`config.mk`:
```
export PLATFORM = asap7
export DESIGN_NAME = multi_dataflow_fsm
export DESIGN_NICKNAME = d
export VERILOG_FILES = /design/src/rtl/multi_dataflow_package.sv /design/src/rtl/multi_dataflow_tile_cnt.sv /design/src/rtl/multi_dataflow_fsm.sv
export SDC_FILE = /design/constraint.sdc
export NUM_CORES = 1
export LEC_CHECK = 0
export CAP_MARGIN = 20
export CELL_PAD_IN_SITES_DETAIL_PLACEMENT = 1
export CELL_PAD_IN_SITES_GLOBAL_PLACEMENT = 1
export CORE_AREA = 1 1 26 26.2
export CORNER = BC
export DETAILED_ROUTE_END_ITERATION = 12
export DIE_AREA = 0 0 27 27.2
export DONT_BUFFER_PORTS = 1
export PLACE_DENSITY_LB_ADDON = 0.1
export SLEW_MARGIN = 20
export SYNTH_ARGS = -nofsm -noshare
export SYNTH_HDL_FRONTEND = slang
export SYNTH_SLANG_ARGS = --single-unit
```
`constraint.sdc`:
```
# times in ps, capacitances in fF
create_clock -name clk_i -period 480 [get_ports clk_i]
set_input_delay 24 -clock clk_i [delete_from_list [all_inputs] [get_ports clk_i]]
set_output_delay 24 -clock clk_i [all_outputs]
set_load 1 [all_outputs]
```
`src/rtl/multi_dataflow_package.sv`:
```
// Shared types and constants for the multi_dataflow HWPE control path.
// Streamer, engine and FSM control/flag structs used by the sequencer.
package multi_dataflow_package;

   localparam int unsigned FSM_TIMEOUT_DEFAULT = 65535;

   typedef enum logic [2:0] {
      FSM_IDLE,
      FSM_START,
      FSM_COMPUTE,
      FSM_WAIT,
      FSM_UPDATEIDX,
      FSM_TERMINATE
   } state_fsm_t;

   typedef struct packed {
      logic [31:0] trans_size;
      logic [15:0] line_stride;
      logic [15:0] line_length;
      logic [15:0] feat_stride;
      logic [15:0] feat_length;
      logic [15:0] step;
   } stream_geom_t;

   typedef struct packed {
      logic [31:0]  base_addr;
      stream_geom_t geom;
   } addressgen_ctrl_t;

   typedef struct packed {
      logic             req_start;
      addressgen_ctrl_t addressgen_ctrl;
   } ctrl_sourcesink_t;

   typedef struct packed {
      logic ready_start;
      logic done;
   } flags_sourcesink_t;

   typedef struct packed {
      ctrl_sourcesink_t inStream0_source_ctrl;
      ctrl_sourcesink_t outStream0_sink_ctrl;
   } ctrl_streamer_t;

   typedef struct packed {
      flags_sourcesink_t inStream0_source_flags;
      flags_sourcesink_t outStream0_sink_flags;
   } flags_streamer_t;

   typedef struct packed {
      logic        clear;
      logic        enable;
      logic        start;
      logic [31:0] cnt_limit_outStream0;
      logic [15:0] width;
      logic [15:0] height;
   } ctrl_engine_t;

   typedef struct packed {
      logic done;
   } flags_engine_t;

   typedef struct packed {
      stream_geom_t inStream0_geom;
      stream_geom_t outStream0_geom;
      logic [31:0]  cnt_limit_outStream0;
      logic [15:0]  width;
      logic [15:0]  height;
   } ctrl_fsm_t;

   typedef struct packed {
      logic [15:0] nb_iter;
      logic [31:0] tile_stride;
   } ctrl_tile_t;

endpackage

```
`src/rtl/multi_dataflow_tile_cnt.sv`:
```
// Tile index and base-offset accumulator with last-tile detection.
// clr_i restarts the job at tile 0 / offset 0; en_i advances by one tile.
module multi_dataflow_tile_cnt
   import multi_dataflow_package::*;
(
   input  logic        clk_i,
   input  logic        clr_i,
   input  logic        en_i,
   input  ctrl_tile_t  tile_i,
   output logic [15:0] idx_o,
   output logic [31:0] offset_o,
   output logic        last_o
);

   logic [15:0] idx_q, idx_d;
   logic [31:0] offset_q, offset_d;

   always_comb begin
      idx_d    = idx_q;
      offset_d = offset_q;
      if (clr_i) begin
         idx_d    = '0;
         offset_d = '0;
      end else if (en_i) begin
         idx_d    = idx_q + 16'd1;
         offset_d = offset_q + tile_i.tile_stride;
      end
   end

   always_ff @(posedge clk_i) begin
      idx_q    <= idx_d;
      offset_q <= offset_d;
   end

   assign idx_o    = idx_q;
   assign offset_o = offset_q;
   // Compared against the index before the increment in UPDATEIDX.
   assign last_o   = ((idx_q + 16'd1) == tile_i.nb_iter);

endmodule

```
`src/rtl/multi_dataflow_fsm.sv`:
```
// Job sequencer: runs nb_iter tiles through source, sink and engine.
// Optional per-tile watchdog enabled by MULTI_DATAFLOW_FSM_TIMEOUT_EN.
module multi_dataflow_fsm
   import multi_dataflow_package::*;
#(
   parameter int unsigned TIMEOUT_CYCLES = FSM_TIMEOUT_DEFAULT
) (
   input  logic            clk_i,
   input  logic            rst_i,
   input  logic            clear_i,
   input  logic            trigger_i,
   input  logic [15:0]     nb_iter_i,
   input  logic [31:0]     tile_stride_i,
   input  logic [31:0]     base_in_i,
   input  logic [31:0]     base_out_i,
   input  ctrl_fsm_t       ctrl_fsm_i,
   input  flags_engine_t   flags_engine_i,
   input  flags_streamer_t flags_streamer_i,
   output ctrl_engine_t    ctrl_engine_o,
   output ctrl_streamer_t  ctrl_streamer_o,
   output logic            busy_o,
   output logic            done_o,
   output logic            err_o,
   output logic [15:0]     iter_idx_o
);

   state_fsm_t  state_q, state_d;
   logic [15:0] nb_iter_q, nb_iter_d;
   logic        sink_done_q, sink_done_d;
   logic        done_q, done_d;
   logic        err_q, err_d;
   logic        soft_rst, start_go, timeout;
   logic        tile_clr, tile_en, tile_last;
   logic [31:0] tile_offset;
   ctrl_tile_t  tile;

   assign soft_rst = rst_i | clear_i;
   assign start_go = (state_q == FSM_START)
                   & flags_streamer_i.inStream0_source_flags.ready_start
                   & flags_streamer_i.outStream0_sink_flags.ready_start;

`ifdef MULTI_DATAFLOW_FSM_TIMEOUT_EN
   logic [31:0] wdog_q, wdog_d;

   always_comb begin
      wdog_d  = wdog_q;
      timeout = 1'b0;
      if (state_q == FSM_START) begin
         wdog_d = '0;
      end else if (state_q == FSM_COMPUTE || state_q == FSM_WAIT) begin
         wdog_d  = wdog_q + 32'd1;
         timeout = (wdog_d == 32'(TIMEOUT_CYCLES));
      end
   end

   always_ff @(posedge clk_i) begin
      if (soft_rst) wdog_q <= '0;
      else          wdog_q <= wdog_d;
   end
`else
   assign timeout = 1'b0;
`endif

   always_comb begin
      state_d     = state_q;
      nb_iter_d   = nb_iter_q;
      sink_done_d = sink_done_q;
      done_d      = 1'b0;
      err_d       = err_q;
      tile_clr    = 1'b0;
      tile_en     = 1'b0;
      case (state_q)
         FSM_IDLE: begin
            if (trigger_i) begin
               err_d = 1'b0;
               if (nb_iter_i != 16'd0) begin
                  state_d   = FSM_START;
                  nb_iter_d = nb_iter_i;
                  tile_clr  = 1'b1;
               end else begin
                  state_d = FSM_TERMINATE;
               end
            end
         end
         FSM_START: begin
            if (start_go) begin
               sink_done_d = 1'b0;
               state_d     = FSM_COMPUTE;
            end
         end
         FSM_COMPUTE: begin
            if (flags_streamer_i.outStream0_sink_flags.done) sink_done_d = 1'b1;
            if (timeout) begin
               err_d   = 1'b1;
               state_d = FSM_TERMINATE;
            end else if (flags_engine_i.done) begin
               state_d = FSM_WAIT;
            end
         end
         FSM_WAIT: begin
            if (flags_streamer_i.outStream0_sink_flags.done) sink_done_d = 1'b1;
            if (timeout) begin
               err_d   = 1'b1;
               state_d = FSM_TERMINATE;
            end else if (sink_done_q) begin
               state_d = FSM_UPDATEIDX;
            end
         end
         FSM_UPDATEIDX: begin
            tile_en = 1'b1;
            state_d = tile_last ? FSM_TERMINATE : FSM_START;
         end
         FSM_TERMINATE: begin
            done_d  = 1'b1;
            state_d = FSM_IDLE;
         end
         default: state_d = FSM_IDLE;
      endcase
   end

   always_ff @(posedge clk_i) begin
      if (soft_rst) begin
         state_q     <= FSM_IDLE;
         nb_iter_q   <= '0;
         sink_done_q <= 1'b0;
         done_q      <= 1'b0;
         err_q       <= 1'b0;
      end else begin
         state_q     <= state_d;
         nb_iter_q   <= nb_iter_d;
         sink_done_q <= sink_done_d;
         done_q      <= done_d;
         err_q       <= err_d;
      end
   end

   // The stride is taken live so the register file may retune it between tiles.
   assign tile.nb_iter     = nb_iter_q;
   assign tile.tile_stride = tile_stride_i;

   multi_dataflow_tile_cnt u_tile_cnt (
      .clk_i    (clk_i),
      .clr_i    (tile_clr | soft_rst),
      .en_i     (tile_en),
      .tile_i   (tile),
      .idx_o    (iter_idx_o),
      .offset_o (tile_offset),
      .last_o   (tile_last)
   );

   always_comb begin
      ctrl_engine_o.clear                = soft_rst | (state_q == FSM_UPDATEIDX);
      ctrl_engine_o.enable               = (state_q == FSM_COMPUTE);
      ctrl_engine_o.start                = start_go;
      ctrl_engine_o.cnt_limit_outStream0 = ctrl_fsm_i.cnt_limit_outStream0;
      ctrl_engine_o.width                = ctrl_fsm_i.width;
      ctrl_engine_o.height               = ctrl_fsm_i.height;

      ctrl_streamer_o.inStream0_source_ctrl.req_start                 = start_go;
      ctrl_streamer_o.inStream0_source_ctrl.addressgen_ctrl.base_addr = base_in_i + tile_offset;
      ctrl_streamer_o.inStream0_source_ctrl.addressgen_ctrl.geom      = ctrl_fsm_i.inStream0_geom;
      ctrl_streamer_o.outStream0_sink_ctrl.req_start                  = start_go;
      ctrl_streamer_o.outStream0_sink_ctrl.addressgen_ctrl.base_addr  = base_out_i + tile_offset;
      ctrl_streamer_o.outStream0_sink_ctrl.addressgen_ctrl.geom       = ctrl_fsm_i.outStream0_geom;
   end

   assign busy_o = (state_q != FSM_IDLE);
   assign done_o = done_q;
   assign err_o  = err_q;

endmodule

```
# --- Word-level counts from Yosys, hierarchy flattened ---
# Cells that the tools add are included.
word_totals:
  register_bits: 69
  latch_bits: 0
  mem_bits_rw: 0
  mem_bits_ro: 0
  out_inout_bits: 376
  mem_count: 0
classes:
  add_sub_neg: 4
  mul: 0
  n_div: 0
  order_cmp: 0
  eq_ne: 11
  n_shift: 0
  mux: 15
  bitwise_logic: 5
  n_reduce_logical: 8
ops:
  columns: ["op", "n"]
  rows:
  - ["$add A32 B32 Y32", 3]
  - ["$mux W3", 6]
  - ["$add A16 B1 Y16 const B", 1]
  - ["$eq A16 B16 Y1", 1]
  - ["$reduce_bool A16 Y1", 1]
  - ["$pmux W3 S5", 1]
  - ["$ne A2 B2 Y1 const B", 4]
  - ["$mux W1", 7]
  - ["$eq A3 B2 Y1 const B", 2]
  - ["$eq A3 B3 Y1 const B", 2]
  - ["$reduce_and A3 Y1", 2]
  - ["$reduce_and A4 Y1", 1]
  - ["$eq A3 B1 Y1 const B", 1]
  - ["$logic_not A3 Y1", 1]
  - ["$or A1 B1 Y1", 3]
  - ["$reduce_bool A3 Y1", 1]
  - ["$and A1 B1 Y1", 2]
  - ["$ne A2 B1 Y1 const B", 1]
  - ["$pmux W1 S2", 1]
  - ["$reduce_bool A2 Y1", 1]
  - ["$reduce_or A2 Y1", 1]

# --- Longest topological paths before layout ---
# Gate-level depths: netlist of the first run.
logic_depth:
  word_depth: 5
  ltp_mapped: 13
  mapped_depth_nobuf: 13

# --- Cells and area by module ---
# From an unflattened synthesis of the first run, not the netlist that was laid out.
hier_totals:
  cells_unflattened: 1569
  area_unflattened_um2: 171.811
modules_own_cells:
  columns: ["mod", "n_inst", "cells_each", "area_per_inst_um2"]
  rows:
  - ["multi_dataflow_fsm", 1, 986, 102.220]
  - ["multi_dataflow_tile_cnt", 1, 583, 69.590]

# --- Worst setup path after synthesis of the first run ---
# Ideal clock, no wire load.
synth_timing:
  kind: "register -> register"
  from: "register u_tile_cnt.offset_q[0] (netlist: u_tile_cnt.offset_o[0])"
  to: "register u_tile_cnt.offset_q[24] (netlist: u_tile_cnt.offset_o[24])"
  setup_time_ps: 15.3
  t_arrival_ps: 304.0
  required_ps: 464.7
  path_slack_ps: 160.7
  path_stages_with_launch: 14
  n_path_buf: 0
  synth_period_minus_slack_ps: 319.3
  path_cell_list: "DFFHQNx1 -> INVx1 -> AND2x2 -> FAx1 -> INVx1 -> MAJx2 -> AO221x1 -> AO32x1 -> AO221x1 -> AO21x1 -> AO21x1 -> XOR2x2 -> AO21x1 -> AND3x1"
synth_between:
  elab_chain_len: 1
synth_lines:
  columns: ["item", "line_no", "rtl"]
  rows:
  - ["start: declaration", "multi_dataflow_tile_cnt.sv:16", "logic [31:0] offset_q, offset_d;"]
  - ["start signal: assignment", "multi_dataflow_tile_cnt.sv:32", "offset_q <= offset_d;"]
  - ["$add A32 B32 Y32", "multi_dataflow_tile_cnt.sv:26", "offset_d = offset_q + tile_i.tile_stride;"]
# No other way between the ends.
# A chain may end at the register's enable or synchronous reset.

==> results of run 1 <==
[cells in the final DEF, fill, tap and decap left out, drive strengths merged, types with 19 or more instances in the layout]
cell type,instances
XNOR2,146
AND2,140
INV,92
AO21,82
AND3,69
MAJ,69
DFFHQN,69
OA211,62
XOR2,61
BUF,58
NAND2,55
OR3,49
OAI21,38
OA21,33
OR2,26
AOI21,21
NOR2,19
[final timing paths]
kind,to,from,slack [ps],cells after the start
worst max-delay path,ctrl_streamer_o[137],u_tile_cnt.offset_o[2],75,10
worst min-delay path,u_tile_cnt.offset_o[23],tile_stride_i[23],3,3
worst max register to register,u_tile_cnt.offset_o[24],u_tile_cnt.offset_o[0],135,13
worst min register to register,u_tile_cnt.idx_o[14],u_tile_cnt.idx_o[14],54,2
[kinds of logic after synthesis]
kind of cell	count (synthesis)
buffers and inverters	436
and+or+nand+nor	391
AOI/OAI and AO/OA	291
xor gates and xnor gates	207
adders and majority gates	72
DFF	69
other	1
[state kept, by name, summed over array words and instances, names as in the netlist]
name	flops
nb_iter_q	16
u_tile_cnt.offset_o	32
state_q	3
sink_done_q	1
u_tile_cnt.idx_o	16
done_o	1
[metrics by stage]
stage / util, % / total power, W
after floorplan: - / 0.000400
after global placement: 22.6 / 0.000351
after detailed placement: 22.6 / 0.000351
after CTS: 23.6 / 0.000594
after global routing: 23.6 / 0.000605
final: 23.6 / 0.000585
[power by group through the flow]
stage / Clock [W] / Combinational [W] / Sequential (W)
4_1_cts: 0.000242 / 0.000129 / 0.000223
2_1_floorplan: 0 / 0.000171 / 0.000229
3_5_place_dp: 0 / 0.000121 / 0.000230
6_report: 0.000235 / 0.000127 / 0.000223
5_1_grt: 0.000249 / 0.000133 / 0.000223
3_3_place_gp: 0 / 0.000121 / 0.000230
[worst min-delay path: stages]
cell and delay (ps):
XNOR2x2 16, NAND3x1 7, AND3x1 12
[cell type report]
cell class	instances	share of cell area, %
inverters	87	2.58
well taps	186	3.67
flip-flops and latches	69	13.6
multi-input cells	961	75.8
repair buffers	48	2.40
tie cells	1	0.0296
clock buffers	10	1.36
clock inverters	6	0.563
[per-layer routing]
| layer | up-vias | GRT usage, % |
|---|---|---|
| M1 | 4064 | - |
| M2 | 5732 | 14.2 |
| M3 | 448 | 13.4 |
| M4 | 518 | 5.27 |
| M5 | 124 | 5.28 |
| M6 | 0 | 1.20 |
| M7 | - | 0 |
==> key figures, run 1 <==
Run status
  – Status: finished, final reports clean

Timing
  – Final setup fails: 0
  – Final min period: roughly 410 ps
  – Final setup margin: 74.6 ps
  – Final Hold Slack: 3.33 ps
  – Final count of hold timing violations: 0
  – Max-slew violation count: 0
  – FMAX: 2470 MHz
  – RSZ-0062 raised after global routing: false
  – Worst-margin pin slew: 223 ps
  – TNS Setup: 0 ps
  – Worst relative slew slack: a little under a third
  – Fin crit share: 84.5%
  – Final clock skew: between 3 and 4 ps

Setup path
  – Crit path largest cell delay: 63 ps
  – Worst-path fanout max: 10
  – Critical Path Sink Type: output pin
  – CP Cell Sequence: INVx1, AO222x2, OA211x2, AO21x1, AO21x1, AO21x1, AO21x1, AO221x1, AO21x1, XOR2x2
  – Crit-path slowest cell: DFFHQNx1
  – Crit path launch type: flip-flop
  – Crit-path leading delay family: compound AO/OA/AOI/OAI gates
  – CP arrival: 381 ps
  – Worst Path Buf+Inv: 1
  – Worst EP required: 456 ps
  – Crit path top cell by count: AO21x1
  – CP Class: reg2out

Detailed routing
  – DRT iter0 DRCs: around 180
  – WL M3: 1950 um
  – Via-to-Cell Ratio: 7.96
  – WL M2: 1670 um
  – Vias: approximately 11k
  – Post-Route WL: 4900 um
  – Antenna-violating nets left: 0
  – Uppermost layer routed: M6
  – DRT Pass-1 Iters: 4
  – WL per Instance: 3.58 um
  – Residual DRC: 0
  – M4 WL: 628 um

CTS
  – H-tree depth: 3
  – Clock root buffer: BUFx8
  – Num CTS Buffers: 9
  – CTS resizes: 0
  – Worst skew pair latency: 46 ps
  – Clock-pin transition on the worst setup and hold timing paths: about 15 ps
  – CTS tree: built
  – Post-CTS Hold Buffers: 45
  – # Post-CTS Setup Buffers: 0
  – CTS Buffer Depth: 2
  – CTS Sinks: 69

Yosys
  – Top post-synthesis cells by area: BUFx2, XNOR2x2, DFFHQNx1, AND2x2, XOR2x2
  – Async S/R FF share, synth: 0%
  – Combinational family with the most area after synthesis: simple AND/OR/NAND/NOR gates
  – Synth area leader: BUFx2
  – Yosys reg bits: 69
  – Post-synth cell types: 47
  – Adder-Cell Fraction of Synth Area: 5.99%
  – Register area share after synthesis: 12.5%
  – Most used DFF post-synth: DFFHQNx1
  – Mapped Nets: 1879
  – Post-Syn Instances: 1467
  – Synth top cells by count: BUFx2, XNOR2x2, AND2x2
  – Post-synthesis simple-gate area fraction: 22.1%
  – Compound-Gate Fraction of Synth Area: about a fifth
  – Post-Synthesis Cell Area: between 150 and 200 um2
  – Average cell area after synthesis: 0.110 um2
  – Top-count cell post-synth: BUFx2
  – Yosys warns: 1
  – Post-synth top area share: 15.7%
  – Xor/xnor cell area share of the yosys netlist: 20.6%

Pwr
  – Clock power share: 40.1%
  – VDD IR max: approximately 1500 uV
  – Reg power frac: 38.1%
  – NetSw: 0.000168 W
  – Internal: approximately 0.00042 W
  – Sw Ratio: 28.8%
  – Combinational share of power: 21.7%
  – Lkg Pwr: between 100 and 150 nW
  – PwrDens: roughly 4000 mW/mm2

Global routing
  – Vias in the first global route: 10.5k
  – GRT Util Overall: 7.77%
  – First-pass GRT wire length: roughly 7000 um
  – Pin count of the biggest net entering global routing: 50
  – Grt ovf: 0

Cells and area
  – Share of layout cells above drive strength 1: 52.2%
  – Final nets: between 1.5k and 2k
  – Ant. Diodes: 0
  – Post-Layout Inst Area: ~150 um2
  – Multi-input logic area: 112 um2
  – Fillers: 3157
  – Reg area: around 20 um2
  – Synth-to-Final Area Change: -8.47%
  – Non-Filler Instances: 1368

Worst hold path
  – Worst Hold Class: in2reg

Floorplan
  – # rows: 93
  – Die Wd: approximately 27 um
  – Starting density of the core: 25.7%
  – Chip Height: 27.2 um
  – Core Area: 626 um2
  – Die area: 734 um2
  – I/O pin count: 785

Placement
  – Post-DP Area: 141 um2
  – Port Buffers: 0
  – HPWL after DPL: 4120 um
  – Final RePlAce weighted congestion: about 0.55
  – Placed cells: 1307
  – Dpl ws: approximately 120 ps

Job
  – Max cap viols: 0
Note: power is estimated with default switching activity, not from simulation.
==> inputs of run 2 (changes only) <==
==> constraint.sdc (replaced) <==
# times in ps, capacitances in fF
create_clock -name clk_i -period 355 [get_ports clk_i]
set_input_delay 17.75 -clock clk_i [delete_from_list [all_inputs] [get_ports clk_i]]
set_output_delay 17.75 -clock clk_i [all_outputs]
set_load 1 [all_outputs]
==> run 2 against run 1 <==
Register-to-register slack got worse by 120 ps. Global-route usage increased by 0.18 points. First-iteration DRC count decreased by 21%. Combinational power increased by 40%. Sequential power increased by 35%. Flip-flop and latch count unchanged. Final area increased by 4.2%. Critical endpoint is now ctrl_streamer_o[285]. Largest cell class unchanged. Largest power group unchanged.
==> key figures, run 2 (synthesis results as in run 1) <==
Run status
  – Status: finished, final reports clean

Worst hold path
  – Hold path depth: 4 (+1)
  – Hold_sp: tile_stride_i[25]
  – Hold EP: u_tile_cnt.offset_o[25]
  – Worst Hold Class: in2reg

Pwr
  – VDD IR max: 1890 uV (+25%)
  – Internal: 0.000621 W (+49%)
  – PwrDens: 5420 mW/mm2 (+37%)
  – Lkg Pwr: 124 nW (+7.3%)
  – Sw Ratio: 25.5% (-3.3 points)
  – Combinational share of power: 21.4% (-0.3 points)
  – Clock power share: 42.3% (+2.2 points)
  – Reg power frac: 36.2% (-1.9 points)
  – NetSw: 0.000212 W (+26%)

CTS
  – Worst skew pair latency: 44 ps (-2 ps)
  – CTS Buffer Depth: 2 (unchanged)
  – CTS tree: built
  – Num CTS Buffers: 9 (unchanged)
  – H-tree depth: 3 (unchanged)
  – Clock-pin transition on the worst setup and hold timing paths: 14 ps (-2 ps)
  – Clock root buffer: BUFx8
  – CTS Sinks: 69 (unchanged)

Timing
  – Worst-margin pin slew: 120 ps (-103 ps)
  – RSZ-0062 raised after global routing: true
  – TNS Setup: 0 ps (unchanged)
  – Final min period: between 300 and 400 ps
  – Final Hold Slack: 5.22 ps (+1.89 ps)
  – FMAX: about 2900 MHz
  – Final count of hold timing violations: 0 (unchanged)
  – Worst relative slew slack: 62.6% (+32 points)
  – Max-slew violation count: 0 (unchanged)
  – Fin crit share: 98.0%
  – Final setup fails: 0 (unchanged)
  – Final clock skew: 2.89 ps (-0.552 ps)

Placement
  – Port Buffers: 0 (unchanged)
  – Post-DP Area: 143 um2 (+0.91%)
  – HPWL after DPL: 4160 um (+0.85%)
  – Final RePlAce weighted congestion: 0.554 (+1.3%)

Global routing
  – Grt ovf: 0 (unchanged)
  – GRT Util Overall: 7.95% (+0.18 points)
  – First-pass GRT wire length: 7000 um (+2.0%)
  – Pin count of the biggest net entering global routing: 36 (-28%)
  – Vias in the first global route: 10.8k (+2.9%)

Floorplan
  – I/O pin count: 785 (unchanged)
  – Core Area: 626 um2 (unchanged)
  – Chip Height: 27.2 um (unchanged)
  – Die Wd: 27 um (unchanged)
  – Starting density of the core: 25.7% (unchanged)
  – Die area: 734 um2 (unchanged)
  – # rows: 93 (unchanged)

Setup path
  – Crit path largest cell delay: 42 ps (-21 ps)
  – Crit-path slowest cell: DFFHQNx1
  – R2R depth: 15 (+2)
  – Crit-path leading delay family: compound AO/OA/AOI/OAI gates
  – RR Endpoint: u_tile_cnt.offset_o[24]
  – Worst-path fanout max: 5 (-5)
  – CP arrival: 330 ps (-51 ps)
  – Worst EP required: 337 ps (-119 ps)
  – Critical Path Start: u_tile_cnt.offset_o[0]
  – Crit path launch type: flip-flop
  – Worst Path Buf+Inv: 1 (unchanged)
  – Critical Path Sink Type: output pin
  – FF-to-FF Start: u_tile_cnt.offset_o[0]
  – R2R Setup Slk: 11 ps (-124 ps)
  – CP Class: reg2out
  – CP Cell Sequence: INVx2, AND2x2, FAx1, MAJx2, NOR3x1, OA211x2, AOI21x1, AOI22x1, AO21x1, AND3x2, AO221x1, XOR2x2

Cells and area
  – Post-Layout Inst Area: 154 um2 (+4.2%)
  – Share of layout cells above drive strength 1: 56.9% (+4.7 points)
  – Final core utilization: 24.5% (+0.98 points)
  – Max reg flops: 32 (unchanged)
  – Synth-to-Final Area Change: -4.66%
  – Fillers: 3236 (+2.5%)
  – Most common cell after layout, fill and taps aside: XNOR2x2
  – Most frequent cells in the layout: XNOR2x2, AND2x2, INVx1
  – Final nets: 1654 (+4.1%)
  – Ant. Diodes: 0 (unchanged)

Detailed routing
  – Vias: 11.1k (+2.3%)
  – Residual DRC: 0 (unchanged)
  – Via-to-Cell Ratio: 7.77 (-2.3%)
  – WL per Instance: 3.49 um (-2.4%)
  – Antenna-violating nets left: 0 (unchanged)
  – DRT iter0 DRCs: 139 (-21%)
  – Post-Route WL: 5010 um (+2.2%)
  – DRT Pass-1 Iters: 4 (unchanged)

Job
  – Max cap viols: 0 (unchanged)
## run 2: cell types whose count changed in the layout (fill, tap and decap cells not counted), moves of 2 or more
| cell | delta |
|---|---|
| INVx3 | +3 |
| INVx1 | -11 |
| INVx5 | -2 |
| INVx6 | -2 |
| DFFHQNx1 | -7 |
| AO221x1 | -2 |
| BUFx2 | +17 |
| INVx2 | +10 |
| AO21x1 | -6 |
| AO21x2 | +6 |
| DFFHQNx2 | +7 |
| BUFx3 | +47 |
| AO221x2 | +2 |
## run 2: tightest hold or removal path, stage by stage
cell and delay (ps):
INVx1 5, XNOR2x2 17, NAND3x1 7, AND3x1 12
## run 2: worst max-delay path by stage
stage / cells after the start / slack (ps) / to
final: 12 / 7 / ctrl_streamer_o[285]
after global routing: 12 / -7 / ctrl_streamer_o[285]
after CTS: 12 / -1 / ctrl_streamer_o[285]
after detailed placement: 11 / 17 / ctrl_streamer_o[285]
after global placement: 11 / 19 / ctrl_streamer_o[285]
after floorplan: 13 / 36 / u_tile_cnt.offset_o[24]
## run 2: power groups by stage
stage | clock [W] | sequential, W | combinational (W)
floorplan | 0 | 0.000310 | 0.000231
global placement | 0 | 0.000312 | 0.000163
detailed placement | 0 | 0.000312 | 0.000163
CTS | 0.000364 | 0.000302 | 0.000180
global route | 0.000374 | 0.000302 | 0.000187
finish | 0.000353 | 0.000302 | 0.000178
## run 2: repair_timing
item                                    4_1_cts  5_1_grt
resized for setup                            26        3
setup buffers                                18       16
hold endpoints to repair                     42        0
cloned                                        0        0
hold buffers                                 62        0
pin swaps                                     8       18
endpoints found under the setup margin       21       12
## run 2: final cells by class
type	instances	area, um2	share of cell area [%]
sequential	69	20.2	13.2
timing repair buffer	113	9.04	5.88
inverter	87	3.98	2.59
clock buffer	13	2.80	1.82
clock inverter	3	0.219	0.142
tie	1	0.0437	0.0284
multi-input combinational	961	112	72.9
tap	186	5.42	3.53
## run 2: routing by layer
layer	wire (um)	GRT usage [%]	vias up
M7	0	0	-
M6	75	1.20	0
M5	567	5.25	124
M4	629	5.19	511
M3	2030	14.0	471
M2	1710	14.5	5839
M1	-	-	4194
## run 2: through the flow
step                total power, W  worst slack [ps]  std cells
finish                    0.000833              7.09       1433
global route              0.000863             -6.93       1433
CTS                       0.000846             -1.49       1417
detailed placement        0.000475              17.2       1321
global placement          0.000475              18.6       1321
floorplan                 0.000541              35.7       1467
